<file path="src/rtl/pipe_pkg.sv">
// Shared encodings for the pipeline hazard controller: forwarding selects,
// ID control-bit positions and the controller's per-cycle operating mode.
package pipe_pkg;

  localparam logic [1:0] FWD_RF  = 2'b00;
  localparam logic [1:0] FWD_WB  = 2'b01;
  localparam logic [1:0] FWD_MEM = 2'b10;

  localparam int CTRL_W        = 3;
  localparam int CTRL_REGWRITE = 0;
  localparam int CTRL_MEMREAD  = 1;
  localparam int CTRL_BRANCH   = 2;

  typedef enum logic [1:0] {
    MODE_RUN   = 2'd0,
    MODE_FLUSH = 2'd1,
    MODE_STALL = 2'd2,
    MODE_HOLD  = 2'd3
  } ctrl_mode_e;

  // There is no memwrite bit: a real, non-branch instruction that writes no register is a store.
  function automatic logic is_mem_op(input logic [CTRL_W-1:0] ctrl);
    return ctrl[CTRL_MEMREAD] | (~ctrl[CTRL_REGWRITE] & ~ctrl[CTRL_BRANCH]);
  endfunction

endpackage

</file>
<file path="src/rtl/hazard_src_match.sv">
// Compares one ID source operand against the EX/MEM/WB shadow records and
// produces its forwarding select plus the dependency flags used for stalling.
module hazard_src_match
  import pipe_pkg::*;
#(
  parameter int RAW = 5
) (
  input  logic [RAW-1:0] src,
  input  logic           used,
  input  logic           ex_valid,
  input  logic [RAW-1:0] ex_rd,
  input  logic           ex_regwrite,
  input  logic           ex_memread,
  input  logic           mem_valid,
  input  logic [RAW-1:0] mem_rd,
  input  logic           mem_regwrite,
  input  logic           mem_memread,
  input  logic           wb_valid,
  input  logic [RAW-1:0] wb_rd,
  input  logic           wb_regwrite,
  output logic [1:0]     fwd,
  output logic           ex_hit,
  output logic           ex_load_hit,
  output logic           mem_load_hit
);

  logic mem_hit;
  logic wb_hit;

  // x0 is hard-wired, so a write to it never produces a usable value.
  assign ex_hit  = used & ex_valid  & ex_regwrite  & (ex_rd  != '0) & (ex_rd  == src);
  assign mem_hit = used & mem_valid & mem_regwrite & (mem_rd != '0) & (mem_rd == src);
  assign wb_hit  = used & wb_valid  & wb_regwrite  & (wb_rd  != '0) & (wb_rd  == src);

  assign ex_load_hit  = ex_hit & ex_memread;
  assign mem_load_hit = mem_hit & mem_memread;

  always_comb begin
    fwd = FWD_RF;
    if (mem_hit) begin
      fwd = FWD_MEM;
    end else if (wb_hit) begin
      fwd = FWD_WB;
    end
  end

endmodule

</file>
<file path="src/rtl/pipe_hazard_ctrl.sv">
// Hazard controller for a 5-stage pipeline: tracks EX/MEM/WB shadow records,
// drives stall/flush/hold controls, forwarding selects and a stall counter.
module pipe_hazard_ctrl
  import pipe_pkg::*;
#(
  parameter int NUM_SRC = 2,
  parameter int RAW     = 5,
  parameter int CNT_W   = 32
) (
  input  logic                   clk_i,
  input  logic                   rst_i,
  input  logic                   id_valid_i,
  input  logic [NUM_SRC*RAW-1:0] id_rs_i,
  input  logic [NUM_SRC-1:0]     id_rs_used_i,
  input  logic [RAW-1:0]         id_rd_i,
  input  logic [CTRL_W-1:0]      id_ctrl_i,
  input  logic                   branch_taken_i,
  input  logic                   dmem_ready_i,
  output logic                   pc_write_o,
  output logic                   ifid_write_o,
  output logic                   ifid_flush_o,
  output logic                   idex_bubble_o,
  output logic                   pipe_hold_o,
  output logic [NUM_SRC*2-1:0]   ex_fwd_o,
  output logic [NUM_SRC*2-1:0]   id_fwd_o,
  output logic [CNT_W-1:0]       stall_cnt_o
);

  logic           ex_valid, ex_regwrite, ex_memread, ex_memop;
  logic [RAW-1:0] ex_rd;
  logic           mem_valid, mem_regwrite, mem_memread, mem_memop;
  logic [RAW-1:0] mem_rd;
  logic           wb_valid, wb_regwrite;
  logic [RAW-1:0] wb_rd;

  logic [NUM_SRC-1:0]   ex_hit;
  logic [NUM_SRC-1:0]   ex_load_hit;
  logic [NUM_SRC-1:0]   mem_load_hit;
  logic [NUM_SRC*2-1:0] fwd_sel;

  logic       id_branch;
  logic       hazard;
  logic       mem_wait;
  ctrl_mode_e mode;

  for (genvar k = 0; k < NUM_SRC; k++) begin : g_src
    hazard_src_match #(
      .RAW(RAW)
    ) u_match (
      .src          (id_rs_i[k*RAW +: RAW]),
      .used         (id_rs_used_i[k]),
      .ex_valid     (ex_valid),
      .ex_rd        (ex_rd),
      .ex_regwrite  (ex_regwrite),
      .ex_memread   (ex_memread),
      .mem_valid    (mem_valid),
      .mem_rd       (mem_rd),
      .mem_regwrite (mem_regwrite),
      .mem_memread  (mem_memread),
      .wb_valid     (wb_valid),
      .wb_rd        (wb_rd),
      .wb_regwrite  (wb_regwrite),
      .fwd          (fwd_sel[k*2 +: 2]),
      .ex_hit       (ex_hit[k]),
      .ex_load_hit  (ex_load_hit[k]),
      .mem_load_hit (mem_load_hit[k])
    );
  end

  assign id_branch = id_ctrl_i[CTRL_BRANCH];
  assign hazard    = id_valid_i & ((|ex_load_hit) | (id_branch & ((|ex_hit) | (|mem_load_hit))));
  assign mem_wait  = mem_valid & mem_memop & ~dmem_ready_i;

  // Priority: memory wait freezes everything, then dependency stall, then branch flush.
  always_comb begin
    mode = MODE_RUN;
    if (rst_i) begin
      mode = MODE_RUN;
    end else if (mem_wait) begin
      mode = MODE_HOLD;
    end else if (hazard) begin
      mode = MODE_STALL;
    end else if (id_valid_i & id_branch & branch_taken_i) begin
      mode = MODE_FLUSH;
    end
  end

  always_comb begin
    pc_write_o    = 1'b1;
    ifid_write_o  = 1'b1;
    ifid_flush_o  = 1'b0;
    idex_bubble_o = 1'b0;
    pipe_hold_o   = 1'b0;
    case (mode)
      MODE_HOLD: begin
        pc_write_o   = 1'b0;
        ifid_write_o = 1'b0;
        pipe_hold_o  = 1'b1;
      end
      MODE_STALL: begin
        pc_write_o    = 1'b0;
        ifid_write_o  = 1'b0;
        idex_bubble_o = 1'b1;
      end
      MODE_FLUSH: ifid_flush_o = 1'b1;
      default: ;
    endcase
  end

  assign ex_fwd_o = fwd_sel;
  assign id_fwd_o = fwd_sel;

  always_ff @(posedge clk_i or posedge rst_i) begin
    if (rst_i) begin
      ex_valid     <= 1'b0;
      ex_rd        <= '0;
      ex_regwrite  <= 1'b0;
      ex_memread   <= 1'b0;
      ex_memop     <= 1'b0;
      mem_valid    <= 1'b0;
      mem_rd       <= '0;
      mem_regwrite <= 1'b0;
      mem_memread  <= 1'b0;
      mem_memop    <= 1'b0;
      wb_valid     <= 1'b0;
      wb_rd        <= '0;
      wb_regwrite  <= 1'b0;
    end else if (mode != MODE_HOLD) begin
      ex_valid     <= id_valid_i & (mode != MODE_STALL);
      ex_rd        <= id_rd_i;
      ex_regwrite  <= id_ctrl_i[CTRL_REGWRITE];
      ex_memread   <= id_ctrl_i[CTRL_MEMREAD];
      ex_memop     <= is_mem_op(id_ctrl_i);
      mem_valid    <= ex_valid;
      mem_rd       <= ex_rd;
      mem_regwrite <= ex_regwrite;
      mem_memread  <= ex_memread;
      mem_memop    <= ex_memop;
      wb_valid     <= mem_valid;
      wb_rd        <= mem_rd;
      wb_regwrite  <= mem_regwrite;
    end
  end

  always_ff @(posedge clk_i or posedge rst_i) begin
    if (rst_i) begin
      stall_cnt_o <= '0;
    end else if (((mode == MODE_STALL) || (mode == MODE_HOLD)) && (stall_cnt_o != '1)) begin
      stall_cnt_o <= stall_cnt_o + CNT_W'(1);
    end
  end

endmodule

</file>
<file path="config.mk">
export PLATFORM = ihp-sg13g2
export DESIGN_NAME = pipe_hazard_ctrl
export DESIGN_NICKNAME = d
export VERILOG_FILES = /design/src/rtl/pipe_pkg.sv /design/src/rtl/hazard_src_match.sv /design/src/rtl/pipe_hazard_ctrl.sv
export SDC_FILE = /design/constraint.sdc
export NUM_CORES = 1
export LEC_CHECK = 0
export BUFFER_PORTS_ARGS = -buffer_cell sg13g2_buf_4
export CORE_MARGIN = 24
export CORE_UTILIZATION = 25
export DETAILED_ROUTE_END_ITERATION = 7
export GPL_ROUTABILITY_DRIVEN = 0
export PLACE_DENSITY = 0.39
export SLEW_MARGIN = 20
export SYNTH_ARGS = -nofsm -noshare
export SYNTH_HDL_FRONTEND = slang
export SYNTH_HIERARCHICAL = 1
export SYNTH_SLANG_ARGS = --single-unit
</file>
<file path="constraint.sdc">
create_clock -name clk_i -period 5 [get_ports clk_i]
set_input_delay 0.5 -clock clk_i [delete_from_list [all_inputs] [get_ports clk_i]]
set_output_delay 0.5 -clock clk_i [all_outputs]
set_load 0.05 [all_outputs]
</file>
* Word-level counts from Yosys, hierarchy flattened
Index checks and enable logic that the tools add are counted.
** Operators by class
- Reductions and logical operators :: 9
- $add $sub $neg :: 1
- Multiplexer cells :: 12
- Bitwise operators :: 42
- Equality and inequality tests :: 12
** Operator list (number)
- 1-bit AND :: 36
- 32-bit by 1-bit adder with 32-bit output, second input constant :: 1
- 32-bit != test, second input constant :: 1
- 5-bit == test :: 6
- 5-bit nonzero test :: 3
- 2-bit two-way mux :: 5
- 2-bit OR reduction :: 4
- 1-bit two-way mux :: 7
- 2-bit == test, second input constant :: 2
- 2-bit != test, second input constant :: 2
- 1-bit NOT :: 3
- 1-bit bitwise OR :: 3
- 2-bit by 1-bit == test with 1-bit output, second input constant :: 1
- 1-bit logical AND :: 1
- 1-bit logical OR :: 1
** Word-level totals
- Bits in registers :: 57
- Word-level logic and storage cells :: 90

* Logic depth before layout (Yosys ltp)
Gate-level depths: netlist (run 1).
- Depth in word-level cells :: 16
- Gate-level depth with buffers :: 11
- Depth with buffers taken out :: 10

* Cells and area by module
Netlist (run 1), hierarchy kept.
** By module, submodules not included
- pipe_hazard_ctrl :: times used 1, cells each 232, sequential area each 2792.4 um^2, area each 4880.7 um^2
- hazard_src_match :: times used 2, cells each 35, sequential area each 0.0 um^2, area each 415.5 um^2

* Worst setup path after synthesis (run 1)
No wires, ideal clock.
- Kind :: input to output
- Start :: input rst_i
- End :: output ifid_flush_o
- Data required time :: 4500 ps
- Arrival :: 2088 ps
- Buffers on the path :: 0
- Setup slack :: 2412 ps
- Cell stages on the path :: 3
- Cell sequence :: inv_1 > nand2_1 > nor3_1
** Between the ends
- Cells in the longest elaborated chain, start to end :: 3
** Ends and longest elaborated chain
- start: declaration :: RTL line pipe_hazard_ctrl.sv:11 : input logic rst_i,
- 2-bit two-way mux :: RTL line pipe_hazard_ctrl.sv:77 : if (rst_i) begin
- 2-bit by 1-bit == test with 1-bit output :: RTL line pipe_hazard_ctrl.sv:94 : case (mode)
- 1-bit two-way mux :: RTL line pipe_hazard_ctrl.sv:94
- end: declaration :: RTL line pipe_hazard_ctrl.sv:21 : output logic ifid_flush_o,
No other way between the ends.

* Worst setup path in the final report (run 1)
- Start :: register ex_rd[2]
- End :: output pc_write_o
** Between the ends
- Elaborated cells on any way between the ends :: 22
- Those cells by class :: eq/ne (4); mux (4); bitwise (10); reduce/logical (4)
** RTL lines
- start: declaration :: RTL line pipe_hazard_ctrl.sv:30 : logic [RAW-1:0] ex_rd;
- start signal: assignment :: RTL line pipe_hazard_ctrl.sv:130 : ex_rd <= id_rd_i;
- 5-bit nonzero test :: RTL line hazard_src_match.sv:31 : assign ex_hit = used & ex_valid & ex_regwrite & (ex_rd != '0) & (ex_rd == src);
- 1-bit AND :: RTL line hazard_src_match.sv:31
- 1-bit AND * :: RTL line hazard_src_match.sv:31
- named net ex_hit[0] :: RTL line pipe_hazard_ctrl.sv:36 : logic [NUM_SRC-1:0] ex_hit;
- 1-bit AND * :: RTL line hazard_src_match.sv:35 : assign ex_load_hit = ex_hit & ex_memread;
- named net ex_load_hit[0] :: RTL line pipe_hazard_ctrl.sv:37 : logic [NUM_SRC-1:0] ex_load_hit;
- 2-bit OR reduction * :: RTL line pipe_hazard_ctrl.sv:71 : assign hazard = id_valid_i & ((|ex_load_hit) | (id_branch & ((|ex_hit) | (|mem_load_hit))));
- 1-bit bitwise OR * :: RTL line pipe_hazard_ctrl.sv:71
- 1-bit AND * :: RTL line pipe_hazard_ctrl.sv:71
- 2-bit two-way mux * :: RTL line pipe_hazard_ctrl.sv:81 : end else if (hazard) begin
- 2-bit two-way mux * :: RTL line pipe_hazard_ctrl.sv:79 : end else if (mem_wait) begin
- 2-bit two-way mux * :: RTL line pipe_hazard_ctrl.sv:77
- 2-bit == test :: RTL line pipe_hazard_ctrl.sv:94
- 2-bit OR reduction (no line) *
- 1-bit two-way mux * :: RTL line pipe_hazard_ctrl.sv:94
- end: declaration :: RTL line pipe_hazard_ctrl.sv:19 : output logic pc_write_o,
The timed path passes the listed nets; every way through them passes the cells marked *.

==> results of run 1 <==
[Yosys cell counts]
cell,number
dfrbpq_1,57
xnor2_1,39
mux2_1,25
nand3_1,19
nand2_1,18
nand4_1,16
and2_1,13
buf_1,11
inv_1,11
nor3_1,11
a21oi_1,10
xor2_1,10
nor3_2,9
nor4_1,9
nor4_2,8
nor2_1,7
or4_1,6
or2_1,4
a21o_1,2
and4_1,2
buf_4,2
nand2b_1,2
o21ai_1,2
or2_2,2
a22oi_1,1
and3_1,1
buf_2,1
buf_8,1
nand3b_1,1
nor2b_1,1
or4_2,1
[state kept, by name, summed over array words and instances (netlist names), 5 cells and up]
register and flops:
ex_rd 5, mem_rd 5, stall_cnt_o 32, wb_rd 5
[stage by stage]
stage                     utilization (%)  power (mW)  hold WS, ns  setup WS (ns)  std cells
after floorplan                         -       0.756        0.262           2.41        302
after global placement               30.1       0.815        0.283           2.27        372
after detailed placement             30.1       0.815        0.284           2.25        372
after CTS                            33.6        1.48        0.294           2.29        396
after global routing                 33.6        1.51        0.308           2.10        396
final                                33.6        1.46        0.290           2.35        396
[path summary, 6_finish.rpt]
path / to / from / slack, ns
max in group asynchronous: wb_rd[2] / rst_i / 3.42
min in group asynchronous: mem_valid / rst_i / 0.53
max reg2reg: stall_cnt_o[30] / ex_rd[2] / 2.57
max: pc_write_o / ex_rd[2] / 2.35
min: mem_memop / ex_memop / 0.29
min reg2reg: mem_memop / ex_memop / 0.29
[routing by layer]
layer | part of all wire, % | vias to the layer above | global-route usage (%)
Metal1 | - | 1301 | -
Metal2 | 50 | 1069 | 10.4
Metal3 | 49 | 16 | 7.86
Metal4 | 0.53 | 0 | 0
Metal5 | 0 | - | 0
[final cells by class]
cell class              instances  area, sq um  area share (%)
repair buffers                 85         1120            15.0
inverters                      11         59.9           0.801
flip-flops and latches         57         2790            37.4
clock inverters                 7         38.1           0.510
multi-input cells             219         2720            36.4
clock buffers                  17          749            10.0
[worst max-delay path, stage by stage, from the launching register on]
cell      delay (ns)
dfrbpq_1        0.27
xnor2_1         0.13
nand4_1         0.17
nor3_1          0.22
and2_1          0.16
o21ai_1         0.07
and2_1          0.08
a21oi_1         0.28
inv_1           0.16
buf_1           0.18
buf_4           0.15
[power by group through the flow]
stage          Sequential, mW  Combinational [mW]  Clock [mW]
2_1_floorplan           0.701              0.0554           0
3_3_place_gp            0.688               0.127           0
3_5_place_dp            0.688               0.127           0
4_1_cts                 0.683               0.127       0.668
5_1_grt                 0.687               0.136       0.689
6_report                0.682               0.125       0.657
[logic make-up after synthesis]
| logic type | count (synthesis) | synth area share (%) |
|---|---|---|
| AOI/OAI and AO/OA | 15 | 2.54 |
| xor gates and xnor gates | 49 | 12.5 |
| buffers and inverters | 26 | 3.53 |
| DFF | 57 | 48.9 |
| muxes | 25 | 7.94 |
| and+or+nand+nor | 130 | 24.7 |
==> flow_summary.toml, run 1 <==
[timing]
rsz0062_at_grt = "no"
worstMarginPinSlew_ns = 0.442
drv_fanout = 1
slew_violations = 0
clock.fmax_ghz = 0.377
post-route-period-util_pct = 53.1
fin_worst_skew_ns = 0.00502
finalSetupViolations = 0
setup_tns_ns = 0
slew_headroom_pct = 82.4
fin_crit_ns = 2.65
hold_viol = 0

[synthesis]
synth_top_area_share_pct = 48.9
synth_area_per_cell_sq_um = 18.9
syn_area_sq_mm = 0.00571
yosysSeqAreaShare_pct = 48.9
synth_area_leaders = "dfrbpq_1 (49%), xnor2_1 (9.9%), mux2_1 (7.9%), nand4_1 (3.0%), nor4_2 (3.0%)"
synth_warnings = 5
ys_seq_elements = 57
synth_cell_types = 31
syn_nets = 327
synthCells = 302
synth_top_area_cell = "dfrbpq_1"

[worst_setup_path]
rr_worst_depth = 12
startpoint_type = "register"
worstPathArrival_ns = 2.15
worstSetupPathType = "reg2out"
crit_fanout = 8
crit_path_end_kind = "output pin"
required_ns = 4.50

[detailed_routing]
wl_per_cell_microns = 31.9
dr.pass1.iters = 4
final_antenna_net_count = 0
wl_metal4_microns = 67
wl_metal2_microns = 6380
vias = 2386
wl_metal3_microns = 6200
drtIter0Drc = 92
drc_errors = 0
wl_microns = 12700
vias_per_cell = 6.03

[floorplanning]
die_h_microns = 199
core_sq_mm = 0.0222
initial_core_util_pct = 25.7
dieArea_sq_mm = 0.0397
die_x_microns = 199
ios = 70
rows = 39
tap_cells = 0

[pwr]
leakagePower_nw = 972
power_frac_comb_pct = 8.5
internal_power_mw = 1.19
net-switching-power_mw = 0.274
pwr-share-clk_pct = 44.9
swShare_pct = 18.7
p_per_area_mw_per_mm2 = 196
seqPwrFrac_pct = 46.6
vdd_drop_max_mv = 1.55

[grt]
grt_pass1_wl_microns = 19300
grt_max_degree = 17
grt_pass1_vias = 2644
grt.total_usage_pct = 4.51
grt_overflow = 0
antenna_found_initial = 0

[status]
outcome = "complete, but fails checks"
violations = "fanout limit"

[clock_tree]
cts_setup_buffers = 0
ctsResizeCount = 0
cts-root-buf = "buf_8"
hold_buffers = 0
cts_buffers = 17
clock_latency_ns = 0.29
cts.path.max_buffers = 2
h-tree-depth = 4
clkSinkCount = 57
clk_pin_slew_ns = 0.03
cts_tree = "built"

[final_layout]
nets = 416
layout_common_cells = "buf_4 (69), dfrbpq_1 (57), xnor2_1 (39), mux2_1 (25), nand3_1 (19)"
fin_area_sq_mm = 0.00748
area_delta_synth_final_pct = 30.9
layout_commonest_cell = "buf_4"
num_antenna_cells = 0
fillers = 1438
drive_above_1_share_pct = 26.8

[worst_hold_path]
hold_depth = 2
hp-class = "reg2reg"

[place]
io_buffer_count = 69
dp.final_hpwl_microns = 10300
placed_area_sq_mm = 0.00669

[run]
maxCapViolCount = 0
(Power assumes the default switching activity.)
==> run 2, diff against run 1 <==
==> constraint.sdc (replaced) <==
create_clock -name clk_i -period 2.65 [get_ports clk_i]
set_input_delay 0.265 -clock clk_i [delete_from_list [all_inputs] [get_ports clk_i]]
set_output_delay 0.265 -clock clk_i [all_outputs]
set_load 0.05 [all_outputs]
==> flow_summary.toml, run 2 (synthesized netlist as in run 1, its figures left out) <==
[worst_setup_path]
worstSetupPathType = "reg2out"
crit_path_end_kind = "output pin"
critPathBufInv = 3
path_delay_family = "simple AND/OR/NAND/NOR gates"
crit_fanout = 8
worstPathArrival_ns = 2.06
required_ns = 2.38
crit_slowest_cell = "dfrbpq_1"
slowest_delay_ns = 0.28
cpMostUsedCell = "nand3_1"
worstPathCellList = "xnor2_1 -> nand3_1 -> nor3_2 -> and2_1 -> or4_1 -> nand3_1 -> a21oi_1 -> inv_1 -> buf_1 -> buf_4"
startpoint_type = "register"

[floorplanning]
die_h_microns = 199
rows = 39
tap_cells = 0
initial_core_util_pct = 25.7
dieArea_sq_mm = 0.0397
core_sq_mm = 0.0222
ios = 70
die_x_microns = 199

[detailed_routing]
vias_per_cell = 6.06
drtIter0Drc = 87
dr.pass1.iters = 4
wl_per_cell_microns = 32.0
drc_errors = 0
final_antenna_net_count = 0
wl_microns = 12800
vias = 2423

[timing]
holdWs_ns = 0.159
post-route-period-util_pct = 87.6
slew_violations = 0
fin_worst_skew_ns = 0.00891
drv_fanout = 1
rsz0062_at_grt = "no"
finalSetupViolations = 0
fin_crit_ns = 2.32
worstMarginPinSlew_ns = 0.413
postLayoutSetupSlackWorst_ns = 0.329
clock.fmax_ghz = 0.431
slew_headroom_pct = 83.5
setup_tns_ns = 0
hold_viol = 0

[grt]
use_metal2_pct = 10.3
antenna_found_initial = 0
grt_overflow = 0
grt.total_usage_pct = 4.63
metal4_usage_pct = 0
grt_pass1_wl_microns = 19700
grt-busiest-layer = "Metal2"
grt_pass1_vias = 2682
grt_max_degree = 17
metal3_usage_pct = 8.41

[clock_tree]
h-tree-depth = 4
cts_buffers = 17
cts_tree = "built"
clk_pin_slew_ns = 0.03
clock_latency_ns = 0.30
ctsResizeCount = 0
hold_buffers = 0
cts_setup_buffers = 0
cts-root-buf = "buf_8"
cts.path.max_buffers = 2
clkSinkCount = 57

[status]
outcome = "complete, but fails checks"
violations = "fanout limit"

[final_layout]
largest_reg_flops = 32
layout_common_cells = "buf_4 (69), dfrbpq_1 (57), xnor2_1 (39), mux2_1 (25), buf_1 (20)"
layout_commonest_cell = "buf_4"
regMostFlops = "stall_cnt_o"
num_antenna_cells = 0
area_delta_synth_final_pct = 31.4
nets = 420
drive_above_1_share_pct = 26.5

[pwr]
pwr-share-clk_pct = 45.0
power_frac_comb_pct = 8.6
seqPwrFrac_pct = 46.4
internal_power_mw = 2.25
net-switching-power_mw = 0.526
vdd_drop_max_mv = 3.52
leakagePower_nw = 973
swShare_pct = 19.0
totalPowerFinal_mw = 2.77
p_per_area_mw_per_mm2 = 369

[place]
dpl_worst_slack_ns = 0.524
io_buffer_count = 69
dp.final_hpwl_microns = 10300

[run]
maxCapViolCount = 0

[worst_hold_path]
hp-class = "in2reg"
run 2: cell count changes in the layout (fill, tap and decap cells not counted), sizes merged:
cell | before | now
buf | 102 | 106
run 2: final timing paths:
kind                           startpoint              end  slack, ns  cells past startpoint
max                             mem_rd[0]     ifid_write_o       0.33                     10
min                                 rst_i        mem_memop       0.16                      2
max reg2reg                     mem_rd[0]  stall_cnt_o[30]       0.57                     11
min reg2reg                stall_cnt_o[5]   stall_cnt_o[5]       0.29                      1
max in group asynchronous           rst_i  stall_cnt_o[21]       1.65                      5
min in group asynchronous           rst_i      ex_regwrite       0.26                      2
run 2: area by class of cell:
| type | instances | area [sq um] |
|---|---|---|
| clock inverter | 7 | 38.1 |
| multi-input combinational | 219 | 2720 |
| fill | 1429 | 14700 |
| sequential | 57 | 2790 |
| inverter | 11 | 59.9 |
| timing repair buffer | 89 | 1150 |
| clock buffer | 17 | 749 |
run 2: power by group through the flow:
stage	registers (mW)	logic [mW]	clock network (mW)
2_1_floorplan	1.32	0.104	0
3_3_place_gp	1.30	0.244	0
3_5_place_dp	1.30	0.242	0
4_1_cts	1.29	0.244	1.28
5_1_grt	1.29	0.261	1.31
6_report	1.29	0.239	1.25
run 2: stage by stage:
stage / cells / area [sq um] / util (%)
after global placement: 376 / 6720 / 30.2
after detailed placement: 376 / 6720 / 30.2
after floorplan: 302 / 5710 / -
after CTS: 400 / 7500 / 33.8
after global routing: 400 / 7500 / 33.8
final: 400 / 7500 / 33.8
run 2: layer usage:
layer	part of all wire, %	wire, microns
Metal5	0	0
Metal4	0.055	7
Metal3	51	6510
Metal2	49	6290
==> run 3, diff against run 2 <==
--- a/config.mk
+++ b/config.mk
@@ -11,6 +11,7 @@
 export DETAILED_ROUTE_END_ITERATION = 7
 export GPL_ROUTABILITY_DRIVEN = 0
 export PLACE_DENSITY = 0.39
+export RECOVER_POWER = 25
 export SLEW_MARGIN = 20
 export SYNTH_ARGS = -nofsm -noshare
 export SYNTH_HDL_FRONTEND = slang
==> flow_summary.toml, run 3 (synthesized netlist as in run 1, its figures left out) <==
[grt]
grt_pass1_wl_microns = 19700
grt.total_usage_pct = 4.63
grt_max_degree = 17
grt_overflow = 0
grt_pass1_vias = 2682
antenna_found_initial = 0

[detailed_routing]
wl_metal2_microns = 6260
wl_metal4_microns = 15
drtIter0Drc = 87
vias = 2446
wl_metal3_microns = 6530
wl_microns = 12800
final_antenna_net_count = 0
dr.pass1.iters = 4
vias_per_cell = 6.12
wl_per_cell_microns = 32.0
drc_errors = 0

[final_layout]
drive_above_1_share_pct = 26.3
multi_input_comb_area_sq_mm = 0.00272
seqCellArea_sq_mm = 0.00279
num_antenna_cells = 0
stdcell_count = 400
regMostFlops = "stall_cnt_o"
layout_commonest_cell = "buf_4"
utilization_pct = 33.7
fin_area_sq_mm = 0.00750
area_delta_synth_final_pct = 31.3
nets = 420
largest_reg_flops = 32
fillers = 1430
layout_common_cells = "buf_4 (68), dfrbpq_1 (57), xnor2_1 (39), mux2_1 (25), buf_1 (21)"

[worst_setup_path]
worstPathArrival_ns = 2.06
slowest_delay_ns = 0.28
startpoint_type = "register"
worstSetupPathType = "reg2out"
crit_fanout = 8
cpMostUsedCell = "nand3_1"
rr_worst_depth = 11
path_depth = 10
critPathBufInv = 3
path_delay_family = "simple AND/OR/NAND/NOR gates"
crit_slowest_cell = "dfrbpq_1"
worstPathCellList = "xnor2_1 -> nand3_1 -> nor3_2 -> and2_1 -> or4_1 -> nand3_1 -> a21oi_1 -> inv_1 -> buf_1 -> buf_4"
required_ns = 2.38
crit_path_end_kind = "output pin"

[floorplanning]
die_h_microns = 199
core_sq_mm = 0.0222
rows = 39
initial_core_util_pct = 25.7
tap_cells = 0
dieArea_sq_mm = 0.0397
die_x_microns = 199
ios = 70

[timing]
worstMarginPinSlew_ns = 0.412
finalSetupViolations = 0
slew_violations = 0
fin_worst_skew_ns = 0.00890
fin_crit_ns = 2.32
hold_viol = 0
drv_fanout = 1
setup_tns_ns = 0
rsz0062_at_grt = "no"
post-route-period-util_pct = 87.7
clock.fmax_ghz = 0.430
slew_headroom_pct = 83.6

[clock_tree]
cts-root-buf = "buf_8"
hold_buffers = 0
h-tree-depth = 4
clkSinkCount = 57
clock_latency_ns = 0.30
ctsResizeCount = 0
cts.path.max_buffers = 2
cts_tree = "built"
clk_pin_slew_ns = 0.03
cts_setup_buffers = 0
cts_buffers = 17

[run]
maxCapViolCount = 0

[status]
outcome = "complete, but fails checks"
violations = "fanout limit"

[worst_hold_path]
hold_depth = 2
hp-class = "in2reg"

[place]
dp.final_hpwl_microns = 10300
io_buffer_count = 69
dpl.cell_count = 376
placed_area_sq_mm = 0.00672

[pwr]
p_per_area_mw_per_mm2 = 370
leakagePower_nw = 973
vdd_drop_max_mv = 3.52
## run 3: where the power goes
group / switching, mW / total [mW] / internal (mW)
sequential: 0.0593 / 1.29 / 1.23
combinational: 0.130 / 0.239 / 0.109
clock: 0.337 / 1.25 / 0.909
## run 3: per-stage QoR
stage	total power [mW]	setup slack, ns	hold WS [ns]
after CTS	2.81	0.273	0.129
after global placement	1.54	0.559	0.283
after detailed placement	1.54	0.524	0.284
after global routing	2.87	0.0829	0.124
final	2.77	0.326	0.164
after floorplan	1.43	0.532	0.262
## run 3: routing by layer
layer,track usage [%],share of wire [%],vias to the layer above
Metal5,0,0,-
Metal3,8.41,51,8
Metal2,10.3,49,1127
Metal4,0,0.12,0
Metal1,-,-,1311
## run 3: final cells by class
cell class                 count  area share, %
clock inverter                 7          0.508
clock buffer                  17           10.0
multi-input combinational    219           36.3
sequential                    57           37.2
inverter                      11          0.799
timing repair buffer          89           15.2
## run 3: worst paths after layout
path                       slack, ns              end            from
max in group asynchronous       1.57  stall_cnt_o[21]           rst_i
setup / recovery                0.33     ifid_write_o       mem_rd[3]
min in group asynchronous       0.34      ex_regwrite           rst_i
hold reg to reg                 0.29   stall_cnt_o[5]  stall_cnt_o[5]
setup reg to reg                0.57  stall_cnt_o[30]       mem_rd[3]
hold / removal                  0.16         ex_rd[4]      id_rd_i[4]
